--- config.mk ---
export PLATFORM = asap7
export DESIGN_NAME = wb_rbcp_initiator
export DESIGN_NICKNAME = d
export VERILOG_FILES = /design/src/rtl/wb_rbcp_initiator_pkg.sv /design/src/rtl/wb_rbcp_initiator_rbcp_timeout_timer.sv /design/src/rtl/wb_rbcp_initiator.sv
export SDC_FILE = /design/constraint.sdc
export NUM_CORES = 1
export LEC_CHECK = 0
export ABC_AREA = 0
export BUFFER_PORTS_ARGS = -buffer_cell BUFx4_ASAP7_75t_R
export CORE_ASPECT_RATIO = 0.75
export CORE_UTILIZATION = 55
export CORNER = BC
export DETAILED_ROUTE_END_ITERATION = 12
export PLACE_DENSITY = 0.86
export SKIP_LAST_GASP = 1
export SLEW_MARGIN = 20
export SYNTH_ARGS = -nofsm -noshare
export SYNTH_HDL_FRONTEND = slang
export SYNTH_HIERARCHICAL = 1
export SYNTH_MINIMUM_KEEP_SIZE = 0
export SYNTH_SLANG_ARGS = --single-unit
--- constraint.sdc ---
# times in ps, capacitances in fF
create_clock -name CLK -period 485 [get_ports CLK]
set_input_delay 0 -clock CLK [delete_from_list [all_inputs] [get_ports CLK]]
set_output_delay 0 -clock CLK [all_outputs]
set_load 0.5 [all_outputs]
--- src/rtl/wb_rbcp_initiator_pkg.sv ---
// Shared types and constants for the Wishbone-to-RBCP initiator bridge.
package wb_rbcp_initiator_pkg;

  localparam int RBCP_ADDR_W = 32;
  localparam int RBCP_DATA_W = 8;

  typedef enum logic [2:0] {
    IDLE  = 3'd0,
    ISSUE = 3'd1,
    WAIT  = 3'd2,
    RESP  = 3'd3,
    GAP   = 3'd4
  } state_t;

  typedef enum logic {
    RSP_OK      = 1'b0,
    RSP_TIMEOUT = 1'b1
  } rsp_kind_t;

  // States in which a responder ACK is unsolicited.
  function automatic logic is_stray_state(input state_t s);
    return (s == IDLE) || (s == RESP) || (s == GAP);
  endfunction

endpackage

--- src/rtl/wb_rbcp_initiator_rbcp_timeout_timer.sv ---
// Saturating cycle counter with clear/enable; expire_o flags the last cycle
// before the terminal count is reached.
module rbcp_timeout_timer #(
  parameter int unsigned TERMINAL = 255
) (
  input  logic CLK,
  input  logic RST,
  input  logic clr_i,
  input  logic en_i,
  output logic expire_o
);

  localparam int unsigned W = $clog2(TERMINAL + 1);
  localparam logic [W-1:0] LAST = W'(TERMINAL - 1);
  localparam logic [W-1:0] TOP  = W'(TERMINAL);

  logic [W-1:0] cnt_q;
  logic [W-1:0] cnt_d;

  always_comb begin
    cnt_d = cnt_q;
    if (clr_i) begin
      cnt_d = '0;
    end else if (en_i && (cnt_q != TOP)) begin
      cnt_d = cnt_q + W'(1);
    end else begin
      cnt_d = cnt_q;
    end
  end

  always_ff @(posedge CLK) begin
    if (RST) begin
      cnt_q <= '0;
    end else begin
      cnt_q <= cnt_d;
    end
  end

  assign expire_o = (cnt_q == LAST);

endmodule

--- src/rtl/wb_rbcp_initiator.sv ---
// Wishbone slave to RBCP master bridge: issues single-byte RBCP write/read
// transactions and converts responder silence into a Wishbone error.
module wb_rbcp_initiator
  import wb_rbcp_initiator_pkg::*;
#(
  parameter int unsigned TIMEOUT_CYCLES = 255,
  parameter int unsigned IDLE_GAP       = 1
) (
  input  logic                   CLK,
  input  logic                   RST,
  input  logic                   wb_cyc_i,
  input  logic                   wb_stb_i,
  input  logic                   wb_we_i,
  input  logic [RBCP_ADDR_W-1:0] wb_adr_i,
  input  logic [RBCP_DATA_W-1:0] wb_dat_i,
  output logic [RBCP_DATA_W-1:0] wb_dat_o,
  output logic                   wb_ack_o,
  output logic                   wb_err_o,
  output logic                   RBCP_ACT,
  output logic [RBCP_ADDR_W-1:0] RBCP_ADDR,
  output logic                   RBCP_WE,
  output logic [RBCP_DATA_W-1:0] RBCP_WD,
  output logic                   RBCP_RE,
  input  logic [RBCP_DATA_W-1:0] RBCP_RD,
  input  logic                   RBCP_ACK,
  output logic                   busy_o,
  output logic                   stray_ack_o
);

  state_t                 state_q;
  rsp_kind_t              rsp_q;
  logic                   abort_q;
  logic                   we_q;
  logic                   act_q;
  logic                   rbcp_we_q;
  logic                   rbcp_re_q;
  logic [RBCP_ADDR_W-1:0] addr_q;
  logic [RBCP_DATA_W-1:0] wd_q;
  logic [RBCP_DATA_W-1:0] rdata_q;
  logic                   ack_q;
  logic                   err_q;
  logic                   busy_q;
  logic                   stray_q;

  logic tmo_expire;
  logic gap_expire;

  rbcp_timeout_timer #(.TERMINAL(TIMEOUT_CYCLES)) u_tmo (
    .CLK      (CLK),
    .RST      (RST),
    .clr_i    (state_q == ISSUE),
    .en_i     (state_q == WAIT),
    .expire_o (tmo_expire)
  );

  rbcp_timeout_timer #(.TERMINAL(IDLE_GAP)) u_gap (
    .CLK      (CLK),
    .RST      (RST),
    .clr_i    (state_q == RESP),
    .en_i     (state_q == GAP),
    .expire_o (gap_expire)
  );

  always_ff @(posedge CLK) begin
    if (RST) begin
      state_q   <= IDLE;
      rsp_q     <= RSP_OK;
      abort_q   <= 1'b0;
      we_q      <= 1'b0;
      act_q     <= 1'b0;
      rbcp_we_q <= 1'b0;
      rbcp_re_q <= 1'b0;
      addr_q    <= '0;
      wd_q      <= '0;
      rdata_q   <= '0;
      ack_q     <= 1'b0;
      err_q     <= 1'b0;
      busy_q    <= 1'b0;
      stray_q   <= 1'b0;
    end else begin
      rbcp_we_q <= 1'b0;
      rbcp_re_q <= 1'b0;
      ack_q     <= 1'b0;
      err_q     <= 1'b0;
      stray_q   <= RBCP_ACK & is_stray_state(state_q);
      case (state_q)
        IDLE: begin
          if (wb_cyc_i && wb_stb_i) begin
            addr_q    <= wb_adr_i;
            wd_q      <= wb_dat_i;
            we_q      <= wb_we_i;
            abort_q   <= 1'b0;
            act_q     <= 1'b1;
            busy_q    <= 1'b1;
            rbcp_we_q <= wb_we_i;
            rbcp_re_q <= ~wb_we_i;
            state_q   <= ISSUE;
          end
        end
        ISSUE, WAIT: begin
          // An RBCP transaction cannot be cancelled; a dropped cycle only
          // suppresses the Wishbone termination.
          if (!wb_cyc_i) begin
            abort_q <= 1'b1;
          end
          if (RBCP_ACK) begin
            if (!we_q) begin
              rdata_q <= RBCP_RD;
            end
            rsp_q   <= RSP_OK;
            act_q   <= 1'b0;
            state_q <= RESP;
          end else if ((state_q == WAIT) && tmo_expire) begin
            rsp_q   <= RSP_TIMEOUT;
            act_q   <= 1'b0;
            state_q <= RESP;
          end else begin
            state_q <= WAIT;
          end
        end
        RESP: begin
          if (wb_cyc_i && wb_stb_i && !abort_q) begin
            ack_q <= (rsp_q == RSP_OK);
            err_q <= (rsp_q == RSP_TIMEOUT);
          end
          state_q <= GAP;
        end
        GAP: begin
          if (gap_expire) begin
            busy_q  <= 1'b0;
            state_q <= IDLE;
          end
        end
        default: begin
          act_q   <= 1'b0;
          busy_q  <= 1'b0;
          state_q <= IDLE;
        end
      endcase
    end
  end

  assign wb_dat_o    = rdata_q;
  assign wb_ack_o    = ack_q;
  assign wb_err_o    = err_q;
  assign RBCP_ACT    = act_q;
  assign RBCP_ADDR   = addr_q;
  assign RBCP_WE     = rbcp_we_q;
  assign RBCP_WD     = wd_q;
  assign RBCP_RE     = rbcp_re_q;
  assign busy_o      = busy_q;
  assign stray_ack_o = stray_q;

endmodule

==> impl_metrics.csv, run 1 <==
group,metric,value,unit
die,num_rows,27,
clock_network,clock_latency,49,ps
die,io_pins,109,
power_and_ir_drop,p_seq_share,43.5,%
route,dr.first_iter.drc_count,79,
power_and_ir_drop,internal-power,0.449,mW
logic_synthesis,netlist_top_cells_area,"DFFHQNx1 50%, AO22x2 14%, INVx1 7.6%, OA211x2 4.0%, AO21x1 2.8%",
setup_path,start_kind,"flop",
clock_network,post-cts-setup-buffers,0,
route,drtPass1Iterations,3,
power_and_ir_drop,total_power,0.618,mW
finish,multi_input_area,14.9,µm²
setup_path,crit_fanout,8,
timing,max_slew.worst_pin.slew,118,ps
logic_synthesis,syn-cell-area,40.9,µm²
power_and_ir_drop,clockPowerShare,27.4,%
route,drc,0,
die,fp.dieH,9.47,µm
route,top_layer_used,"M5",
timing,tns,0,ps
placed_design,portBuffers,108,
route,m4_length,202,µm
die,start_util,56.8,%
setup_path,critPathSlowestCell,"DFFHQNx1",
logic_synthesis,synth_top_area_share,49.9,%
setup_path,cpPeakStageDelay,62,ps
logic_synthesis,synth_cell_types,32,
power_and_ir_drop,combPwrFrac,29.1,%
global_route,overflow,0,
clock_network,cts_tree,"done",
logic_synthesis,synth_ff_type,"DFFHQNx1",
route,vias,4069,
timing,finalSetupViolCount,0,
setup_path,crit_type,"flop to flop",
logic_synthesis,avgSynthCellArea,0.144,µm²
power_and_ir_drop,leakage,42.0,nW
die,core-area,72.0,µm²
power_and_ir_drop,power_density,9580,nW/µm²
logic_synthesis,synthesis.nets,338,
timing,finalCritPeriodShare,49.2,%
logic_synthesis,seq_area_frac_synth,49.9,%
finish,drive_above_1_share,64.5,%
power_and_ir_drop,p_switching,0.169,mW
route,routed_via_density,6.74,
global_route,grt_max_degree,43,
clock_network,cts_root_buffer,"BUFx2",
timing,clock_skew,5.06,ps
timing,fmax,4190,MHz
power_and_ir_drop,power_switching_share,27.4,%
finish,fill_cells,195,
route,wire_per_inst,2.38,µm
global_route,grt_pass1_vias,3430,
die,die_x,12.0,µm
clock_network,clk_pin_slew_worst_paths,30,ps
route,dr_wl_m3,710,µm
route,m2Wirelength,449,µm
logic_synthesis,ys_warn_count,34,
timing,rsz0062_at_grt,"false",
logic_synthesis,netlist_top_cells_count,"71 x INVx1, 70 x DFFHQNx1, 39 x AO22x2",
placed_design,dp.cells,430,
finish,nets,600,
logic_synthesis,synth-seq-cells,70,
logic_synthesis,syn_inst,284,
finish,antenna_cells,0,
timing,drv_slew,0,
setup_path,required,527,ps
power_and_ir_drop,vdd_ir_drop_max,0.00346,V
logic_synthesis,async_flop_share,0,%
placed_design,gp_congestion,0.546,
setup_path,rrSetupSlack,247,ps
timing,holdWs,3.96,ps
finish,syn_to_final_growth,57.7,%
setup_path,crit_chain,"INVx1 -> AND3x1 -> INVx2 -> OR5x1 -> OR4x1 -> AOI211x1 -> BUFx2",
setup_path,ff2ff_path_depth,7,
setup_path,reg2reg_to,"u_tmo/cnt_q[7]",
worst_hold_path,min_path_cells,5,
route,ant_nets,0,
finish,ff_latch_area,20.4,µm²
worst_hold_path,whs_endpoint,"RBCP_ADDR[24]",
logic_synthesis,synth_area_leader_cell,"DFFHQNx1",
setup_path,cp-end-kind,"flop",
job,drv_cap,0,
clock_network,clockBufferDepth,2,
logic_synthesis,yosysMostFrequentCell,"INVx1",
worst_hold_path,min-delay-path-class,"primary input to flop",
timing,timing_hold_violations_final,0,
timing,slew_headroom,63.0,%
global_route,track_usage,12.1,%
setup_path,r2r_start,"state_q[1]",
finish,final_cells,604,
clock_network,numCtsBuffers,9,
placed_design,dp_hpwl,592,µm
finish,fin_util,89.6,%
clock_network,clock-sinks,70,
route,drt_wl_total,1.44,mm
run_status,status,"complete, no violations",
setup_path,crit_arrival,281,ps
die,die_area,113,µm²
timing,period_needed,238,ps
clock_network,htreeDepth,3,
worst_hold_path,min_from,"wb_adr_i[24]",
global_route,grt_pass1_wl,1.70,mm
## flip-flops by register name, indices dropped and copies added (netlist names)
register / flops
RBCP_ACT: 1
stray_ack_o: 1
RBCP_RE: 1
wb_ack_o: 1
wb_dat_o: 8
u_tmo/cnt_q: 8
wb_err_o: 1
we_q: 1
busy_o: 1
abort_q: 1
u_gap/cnt_q: 1
RBCP_ADDR: 32
rsp_q: 1
RBCP_WD: 8
state_q: 3
RBCP_WE: 1
## worst max-delay path by stage
stage / from / endpoint / cells past startpoint
2_1_floorplan: state_q[2] / u_tmo/cnt_q[7] / 7
3_3_place_gp: state_q[1] / u_tmo/cnt_q[4] / 6
3_5_place_dp: state_q[1] / u_tmo/cnt_q[7] / 6
4_1_cts: state_q[1] / u_tmo/cnt_q[7] / 7
5_1_grt: state_q[1] / u_tmo/cnt_q[7] / 7
6_report: state_q[1] / u_tmo/cnt_q[7] / 7
## worst max-delay path: cells and delay by family (launching register included)
family | cells | cell delay, ps
flip-flops | 1 | 62
AND/OR/NAND/NOR | 3 | 113
AO/OA/AOI/OAI | 1 | 12
buffers and inverters | 3 | 46
## power groups by stage
stage	combinational (mW)	clock, mW	sequential, mW
2_1_floorplan	0.0997	0	0.270
3_3_place_gp	0.134	0	0.275
3_5_place_dp	0.135	0	0.275
4_1_cts	0.156	0.165	0.267
5_1_grt	0.185	0.174	0.269
6_report	0.180	0.169	0.269
## layout by cell type, fill, tap and decap left out
master,synthesis,final
NAND2x1,6,6
OA21x2,4,4
AO22x2,39,39
AOI211x1,2,2
OR3x1,2,2
DFFHQNx1,70,70
OR2x2,1,1
BUFx12,0,2
INVx1,71,71
NOR2x2,1,1
AO22x1,2,2
NAND2x2,1,1
OR4x1,4,4
AND5x1,2,2
AND3x1,10,10
OA211x2,14,14
XOR2x1,1,1
AO221x1,1,1
AND2x2,4,4
INVx2,2,2
BUFx24,0,1
AND3x2,1,1
INVx6,0,1
OR5x1,3,3
AND3x4,2,2
AND2x4,2,2
OAI21x1,3,3
AO21x2,1,1
OR4x2,1,1
BUFx4,0,108
INVx3,0,2
BUFx2,4,168
AO21x1,13,13
NOR2x1,5,5
## metrics by stage
| stage | setup WS, ps | cell area [µm²] |
|---|---|---|
| finish | 247 | 64.5 |
| global route | 242 | 64.5 |
| CTS | 253 | 60.4 |
| detailed placement | 268 | 51.1 |
| global placement | 271 | 51.1 |
| floorplan | 284 | 40.9 |
## timing repair
action                                 CTS  global route
gates resized for setup                  0             0
endpoints found under the hold margin   63            22
hold buffers                           102            57
## cell families (layout without fill, tap and decap cells)
| kind of cell | after synthesis | after routing | synth area share [%] |
|---|---|---|---|
| AOI/OAI and AO/OA | 79 | 79 | 24.6 |
| xor gates and xnor gates | 1 | 1 | 0.428 |
| buffers and inverters | 89 | 355 | 13.7 |
| DFF | 70 | 70 | 49.9 |
| and+or+nand+nor | 45 | 45 | 11.4 |
## per-layer routing
| layer | global-route usage, % | vias up |
|---|---|---|
| M4 | 5.05 | 80 |
| M7 | 0 | - |
| M5 | 3.65 | 0 |
| M6 | 0 | 0 |
| M1 | - | 1465 |
| M2 | 25.9 | 2109 |
| M3 | 24.1 | 415 |
## cell type report
class	count	area share (%)
Tap cell	54	2.44
Sequential cell	70	31.6
Clock inverter	3	0.407
Inverter	73	4.99
Timing Repair Buffer	267	35.0
Multi-Input combinational cell	125	23.1
Clock buffer	12	2.42
(Power assumes the default switching activity.)
==> run 2: changes to the inputs <==
--- a/config.mk
+++ b/config.mk
@@ -8,10 +8,10 @@
 export ABC_AREA = 0
 export BUFFER_PORTS_ARGS = -buffer_cell BUFx4_ASAP7_75t_R
 export CORE_ASPECT_RATIO = 0.75
-export CORE_UTILIZATION = 55
+export CORE_UTILIZATION = 46
 export CORNER = BC
 export DETAILED_ROUTE_END_ITERATION = 12
-export PLACE_DENSITY = 0.86
+export PLACE_DENSITY = 0.77
 export SKIP_LAST_GASP = 1
 export SLEW_MARGIN = 20
 export SYNTH_ARGS = -nofsm -noshare
==> constraint.sdc (replaced) <==
# times in ps, capacitances in fF
create_clock -name CLK -period 200 [get_ports CLK]
set_input_delay 0 -clock CLK [delete_from_list [all_inputs] [get_ports CLK]]
set_output_delay 0 -clock CLK [all_outputs]
set_load 0.5 [all_outputs]
==> impl_metrics.csv, run 2 (synthesized netlist as in run 1, its figures left out) <==
group,metric,value,unit
setup_path,ff2ff_path_depth,7,
route,ant_nets,0,
route,drt_wl_total,1.04,mm
timing,finalSetupViolCount,0,
route,dr_wl_m3,488,µm
clock_network,clock_latency,47,ps
setup_path,rrSetupSlack,7,ps
placed_design,portBuffers,108,
timing,tns,0,ps
placed_design,dp.cells,445,
setup_path,critPathCapture,"RBCP_ADDR[23]",
die,core-area,85.0,µm²
global_route,grt_max_degree,42,
finish,syn_to_final_growth,60.3,%
job,drv_cap,0,
global_route,grt_pass1_wl,1.49,mm
route,m4_length,122,µm
setup_path,critical_path.startpoint,"state_q[0]",
finish,antenna_cells,0,
timing,slew_headroom,79.7,%
placed_design,dp_hpwl,608,µm
setup_path,cp-end-kind,"flop",
clock_network,cts_root_buffer,"BUFx4",
placed_design,dp_slack,9.23,ps
finish,multi_input_area,15.0,µm²
clock_network,cts_tree,"done",
timing,finalCritPeriodShare,96.3,%
setup_path,crit_type,"flop to flop",
timing,timing_hold_violations_final,0,
die,io_pins,109,
global_route,grt_pass1_vias,3300,
setup_path,required,243,ps
route,m2Wirelength,379,µm
timing,fmax,5190,MHz
clock_network,post-cts-setup-buffers,0,
setup_path,r2r_start,"state_q[0]",
power_and_ir_drop,leakage,43.3,nW
finish,ff_latch_area,20.4,µm²
timing,clock_skew,3.56,ps
setup_path,reg2reg_to,"RBCP_ADDR[23]",
timing,final.setup.worst_slack,7.47,ps
setup_path,crit_arrival,235,ps
die,fp.dieH,10.2,µm
finish,layout_commonest_cell,"BUFx2",
route,drtPass1Iterations,3,
finish,largest_register_ffs,32,
finish,fill_cells,375,
timing,period_needed,193,ps
clock_network,clock-sinks,70,
clock_network,clockBufferDepth,2,
setup_path,start_kind,"flop",
timing,rsz0062_at_grt,"false",
route,vias,3647,
route,drc,0,
die,start_util,48.2,%
clock_network,htreeDepth,3,
finish,nets,606,
power_and_ir_drop,vdd_ir_drop_max,0.00913,V
clock_network,clk_pin_slew_worst_paths,18,ps
route,dr.first_iter.drc_count,39,
clock_network,numCtsBuffers,9,
finish,drive_above_1_share,65.0,%
global_route,overflow,0,
die,num_rows,29,
placed_design,gp_congestion,0.513,
setup_path,crit_fanout,18,
route,routed_via_density,5.93,
finish,final_cells,615,
power_and_ir_drop,power_density,23000,nW/µm²
die,die_area,131,µm²
finish,mostFrequentLayoutCells,"155 x BUFx2, 117 x BUFx4, 71 x INVx1",
timing,drv_slew,0,
global_route,track_usage,8.94,%
timing,max_slew.worst_pin.slew,64.9,ps
die,die_x,12.9,µm
clock_network,cts_repair_resize_count,0,
route,wire_per_inst,1.69,µm
run_status,status,"complete, no violations",
worst_hold_path,min-delay-path-class,"primary input to flop",
## run 2: cell types whose count changed in the layout (fill, tap and decap cells not counted), sizes merged
cell,before,now
BUF,279,287
AND3,13,14
INV,76,74
## run 2: power breakdown
group	total [mW]	internal, mW	switching [mW]
Clock	0.431	0.246	0.185
Combinational	0.439	0.274	0.166
Sequential	0.638	0.617	0.0207
## run 2: layout make-up
cell class,instances,share of cell area [%]
inverter,73,4.91
tap,58,2.58
multi-input combinational,126,22.9
timing repair buffer,272,35.4
clock inverter,1,0.111
sequential,70,31.1
clock buffer,15,3.00
## run 2: repair_timing
action,4_1_cts,5_1_grt
hold buffers,102,51
hold endpoints to repair,63,20
setup endpoints to repair,0,10
## run 2: critical path, cell delays in order (launching register included)
cell	delay [ps]
DFFHQNx1	41
BUFx3	21
AND2x4	19
AND3x4	24
NOR2x2	19
BUFx6f	25
AO22x2	22
BUFx2	13
## run 2: worst min path at each step
stage	end	cells after the start	slack [ps]	start
6_report	wb_dat_o[2]	4	1	RBCP_RD[2]
5_1_grt	wb_dat_o[2]	4	0.4	RBCP_RD[2]
3_3_place_gp	u_tmo/cnt_q[7]	2	19	RST
2_1_floorplan	u_gap/cnt_q	1	-5	RST
3_5_place_dp	RBCP_WE	2	20	wb_we_i
4_1_cts	RBCP_ADDR[19]	2	-28	wb_adr_i[19]
## run 2: routing by layer
| layer | global-route usage [%] | part of all wire, % |
|---|---|---|
| M6 | 0 | 0 |
| M5 | 3.19 | 4.8 |
| M7 | 0 | 0 |
| M4 | 3.55 | 12 |
| M3 | 16.8 | 47 |
| M2 | 20.2 | 36 |
## run 2: metrics by stage
stage | utilization, % | instance area [µm²] | hold slack (ps) | total power [mW]
floorplan | - | 40.9 | -4.74 | 0.896
global placement | 61.6 | 52.3 | 19.2 | 1.01
detailed placement | 61.6 | 52.3 | 20.0 | 1.01
CTS | 72.7 | 61.8 | -27.9 | 1.48
global route | 77.2 | 65.6 | 0.354 | 1.54
finish | 77.2 | 65.6 | 1.06 | 1.51
==> run 3: changes to the inputs <==
--- a/config.mk
+++ b/config.mk
@@ -8,10 +8,11 @@
 export ABC_AREA = 0
 export BUFFER_PORTS_ARGS = -buffer_cell BUFx4_ASAP7_75t_R
 export CORE_ASPECT_RATIO = 0.75
-export CORE_UTILIZATION = 46
+export CORE_UTILIZATION = 53
 export CORNER = BC
+export CTS_BUF_LIST = BUFx4_ASAP7_75t_R BUFx8_ASAP7_75t_R
 export DETAILED_ROUTE_END_ITERATION = 12
-export PLACE_DENSITY = 0.77
+export PLACE_DENSITY = 0.84
 export SKIP_LAST_GASP = 1
 export SLEW_MARGIN = 20
 export SYNTH_ARGS = -nofsm -noshare
==> constraint.sdc (replaced) <==
# times in ps, capacitances in fF
create_clock -name CLK -period 214 [get_ports CLK]
set_input_delay 0 -clock CLK [delete_from_list [all_inputs] [get_ports CLK]]
set_output_delay 0 -clock CLK [all_outputs]
set_load 0.5 [all_outputs]
==> impl_metrics.csv, run 3 (synthesized netlist as in run 1, its figures left out) <==
group,metric,value,unit
setup_path,r2r_start,"u_tmo/cnt_q[6]",
global_route,grt_pass1_vias,3471,
placed_design,gp_congestion,0.542,
finish,ff_latch_area,20.4,µm²
timing,tns,0,ps
clock_network,clockBufferDepth,2,
route,dr.first_iter.drc_count,43,
timing,period_needed,211,ps
setup_path,critical_path.startpoint,"u_tmo/cnt_q[6]",
finish,fill_cells,216,
timing,max_slew.worst_pin.slew,72.0,ps
route,ant_nets,0,
timing,finalSetupViolCount,0,
clock_network,cts_root_buffer,"BUFx4",
timing,finalCritPeriodShare,98.7,%
power_and_ir_drop,vdd_ir_drop_max,0.00859,V
placed_design,dp_hpwl,603,µm
setup_path,crit_chain,"OR4x1 -> OR5x1 -> INVx1 -> INVx1 -> AND3x1 -> AO21x1 -> AO221x1 -> AO21x2",
finish,antenna_cells,0,
clock_network,clk_pin_slew_worst_paths,17,ps
finish,mostFrequentLayoutCells,"150 x BUFx2, 118 x BUFx4, 71 x INVx1",
route,drtPass1Iterations,3,
finish,nets,599,
setup_path,cpPeakStageDelay,46,ps
finish,largest_register_ffs,32,
die,die_area,117,µm²
die,core-area,73.6,µm²
die,fp.dieH,9.61,µm
die,die_x,12.1,µm
setup_path,crit_arrival,255,ps
setup_path,critPathSlowestCell,"DFFHQNx1",
finish,final_area,64.4,µm²
setup_path,rrSetupSlack,3,ps
power_and_ir_drop,power_density,20900,nW/µm²
job,drv_cap,0,
timing,drv_slew,0,
route,vias,3972,
worst_hold_path,min-delay-path-class,"primary input to flop",
timing,clock_skew,3.21,ps
setup_path,cp-end-kind,"flop",
run_status,status,"complete, no violations",
die,start_util,55.6,%
setup_path,start_kind,"flop",
setup_path,crit_family,"simple AND/OR/NAND/NOR gates",
clock_network,htreeDepth,3,
route,wire_per_inst,2.26,µm
placed_design,placed_area,51.9,µm²
finish,multi_input_area,14.9,µm²
route,drc,0,
clock_network,post-cts-setup-buffers,0,
route,drt_wl_total,1.37,mm
power_and_ir_drop,leakage,42.1,nW
timing,slew_headroom,77.5,%
global_route,grt_pass1_wl,1.74,mm
clock_network,numCtsBuffers,9,
timing,timing_hold_violations_final,0,
setup_path,crit_fanout,3,
setup_path,timing.critical_path.mode_cell,"INVx1",
worst_hold_path,min_from,"RBCP_RD[3]",
die,num_rows,27,
clock_network,clock-sinks,70,
global_route,overflow,0,
finish,layout_commonest_cell,"BUFx2",
placed_design,portBuffers,108,
timing,fmax,4730,MHz
setup_path,required,258,ps
clock_network,clock_latency,46,ps
route,routed_via_density,6.58,
finish,syn_to_final_growth,57.4,%
clock_network,cts_tree,"done",
global_route,grt_max_degree,42,
global_route,track_usage,11.9,%
die,io_pins,109,
setup_path,critical_path_buf_inv_count,2,
setup_path,crit_type,"flop to flop",
finish,drive_above_1_share,64.5,%
run 3: power breakdown:
group          leakage [nW]  internal (mW)  switching, mW
clock network          1.21          0.146          0.192
logic                  29.4          0.248          0.164
registers              11.5          0.576         0.0230
total                  42.1          0.970          0.380
run 3: final cells by class:
class                   count  share of cell area (%)
repair buffers            266                    35.3
flip-flops and latches     70                    31.7
multi-input cells         125                    23.1
inverters                  73                    5.00
well taps                  54                    2.44
clock buffers              11                    1.86
clock inverters             5                   0.634
run 3: path summary, 6_finish.rpt:
| kind | to | cells past startpoint |
|---|---|---|
| max | RBCP_ACT | 8 |
| min | wb_dat_o[3] | 4 |
| max reg2reg | RBCP_ACT | 8 |
| min reg2reg | u_gap/cnt_q | 1 |
run 3: metal layers:
metal | wire (µm) | part of all wire [%] | up-vias | track usage, %
M1 | - | - | 1465 | -
M2 | 418 | 31 | 2078 | 24.6
M3 | 708 | 52 | 358 | 24.7
M4 | 172 | 13 | 71 | 4.29
M5 | 66 | 4.8 | 0 | 4.04
M6 | 0 | 0 | 0 | 0
M7 | 0 | 0 | - | 0
run 3: per-stage QoR:
step | hold WS [ps] | worst slack (ps) | power, mW | utilization [%] | instances
after floorplan | -4.74 | 12.7 | 0.837 | - | 284
after global placement | 19.5 | 15.8 | 0.937 | 70.5 | 438
after detailed placement | 19.9 | 12.8 | 0.939 | 70.5 | 438
after CTS | -28.3 | 8.14 | 1.30 | 82.9 | 557
after global routing | 0.0776 | -1.79 | 1.37 | 87.5 | 604
final | 1.74 | 2.75 | 1.35 | 87.5 | 604
run 3: worst register-to-register path, stage by stage (launching register included):
cell and delay, ps:
DFFHQNx1 46, OR4x1 36, OR5x1 34, INVx1 10, INVx1 10, AND3x1 14, AO21x1 16, AO221x1 23
AO21x2 20
run 3: what timing repair did:
item	in CTS	in global routing
gates resized for setup	0	0
hold buffers	103	47
hold endpoints to repair	63	20
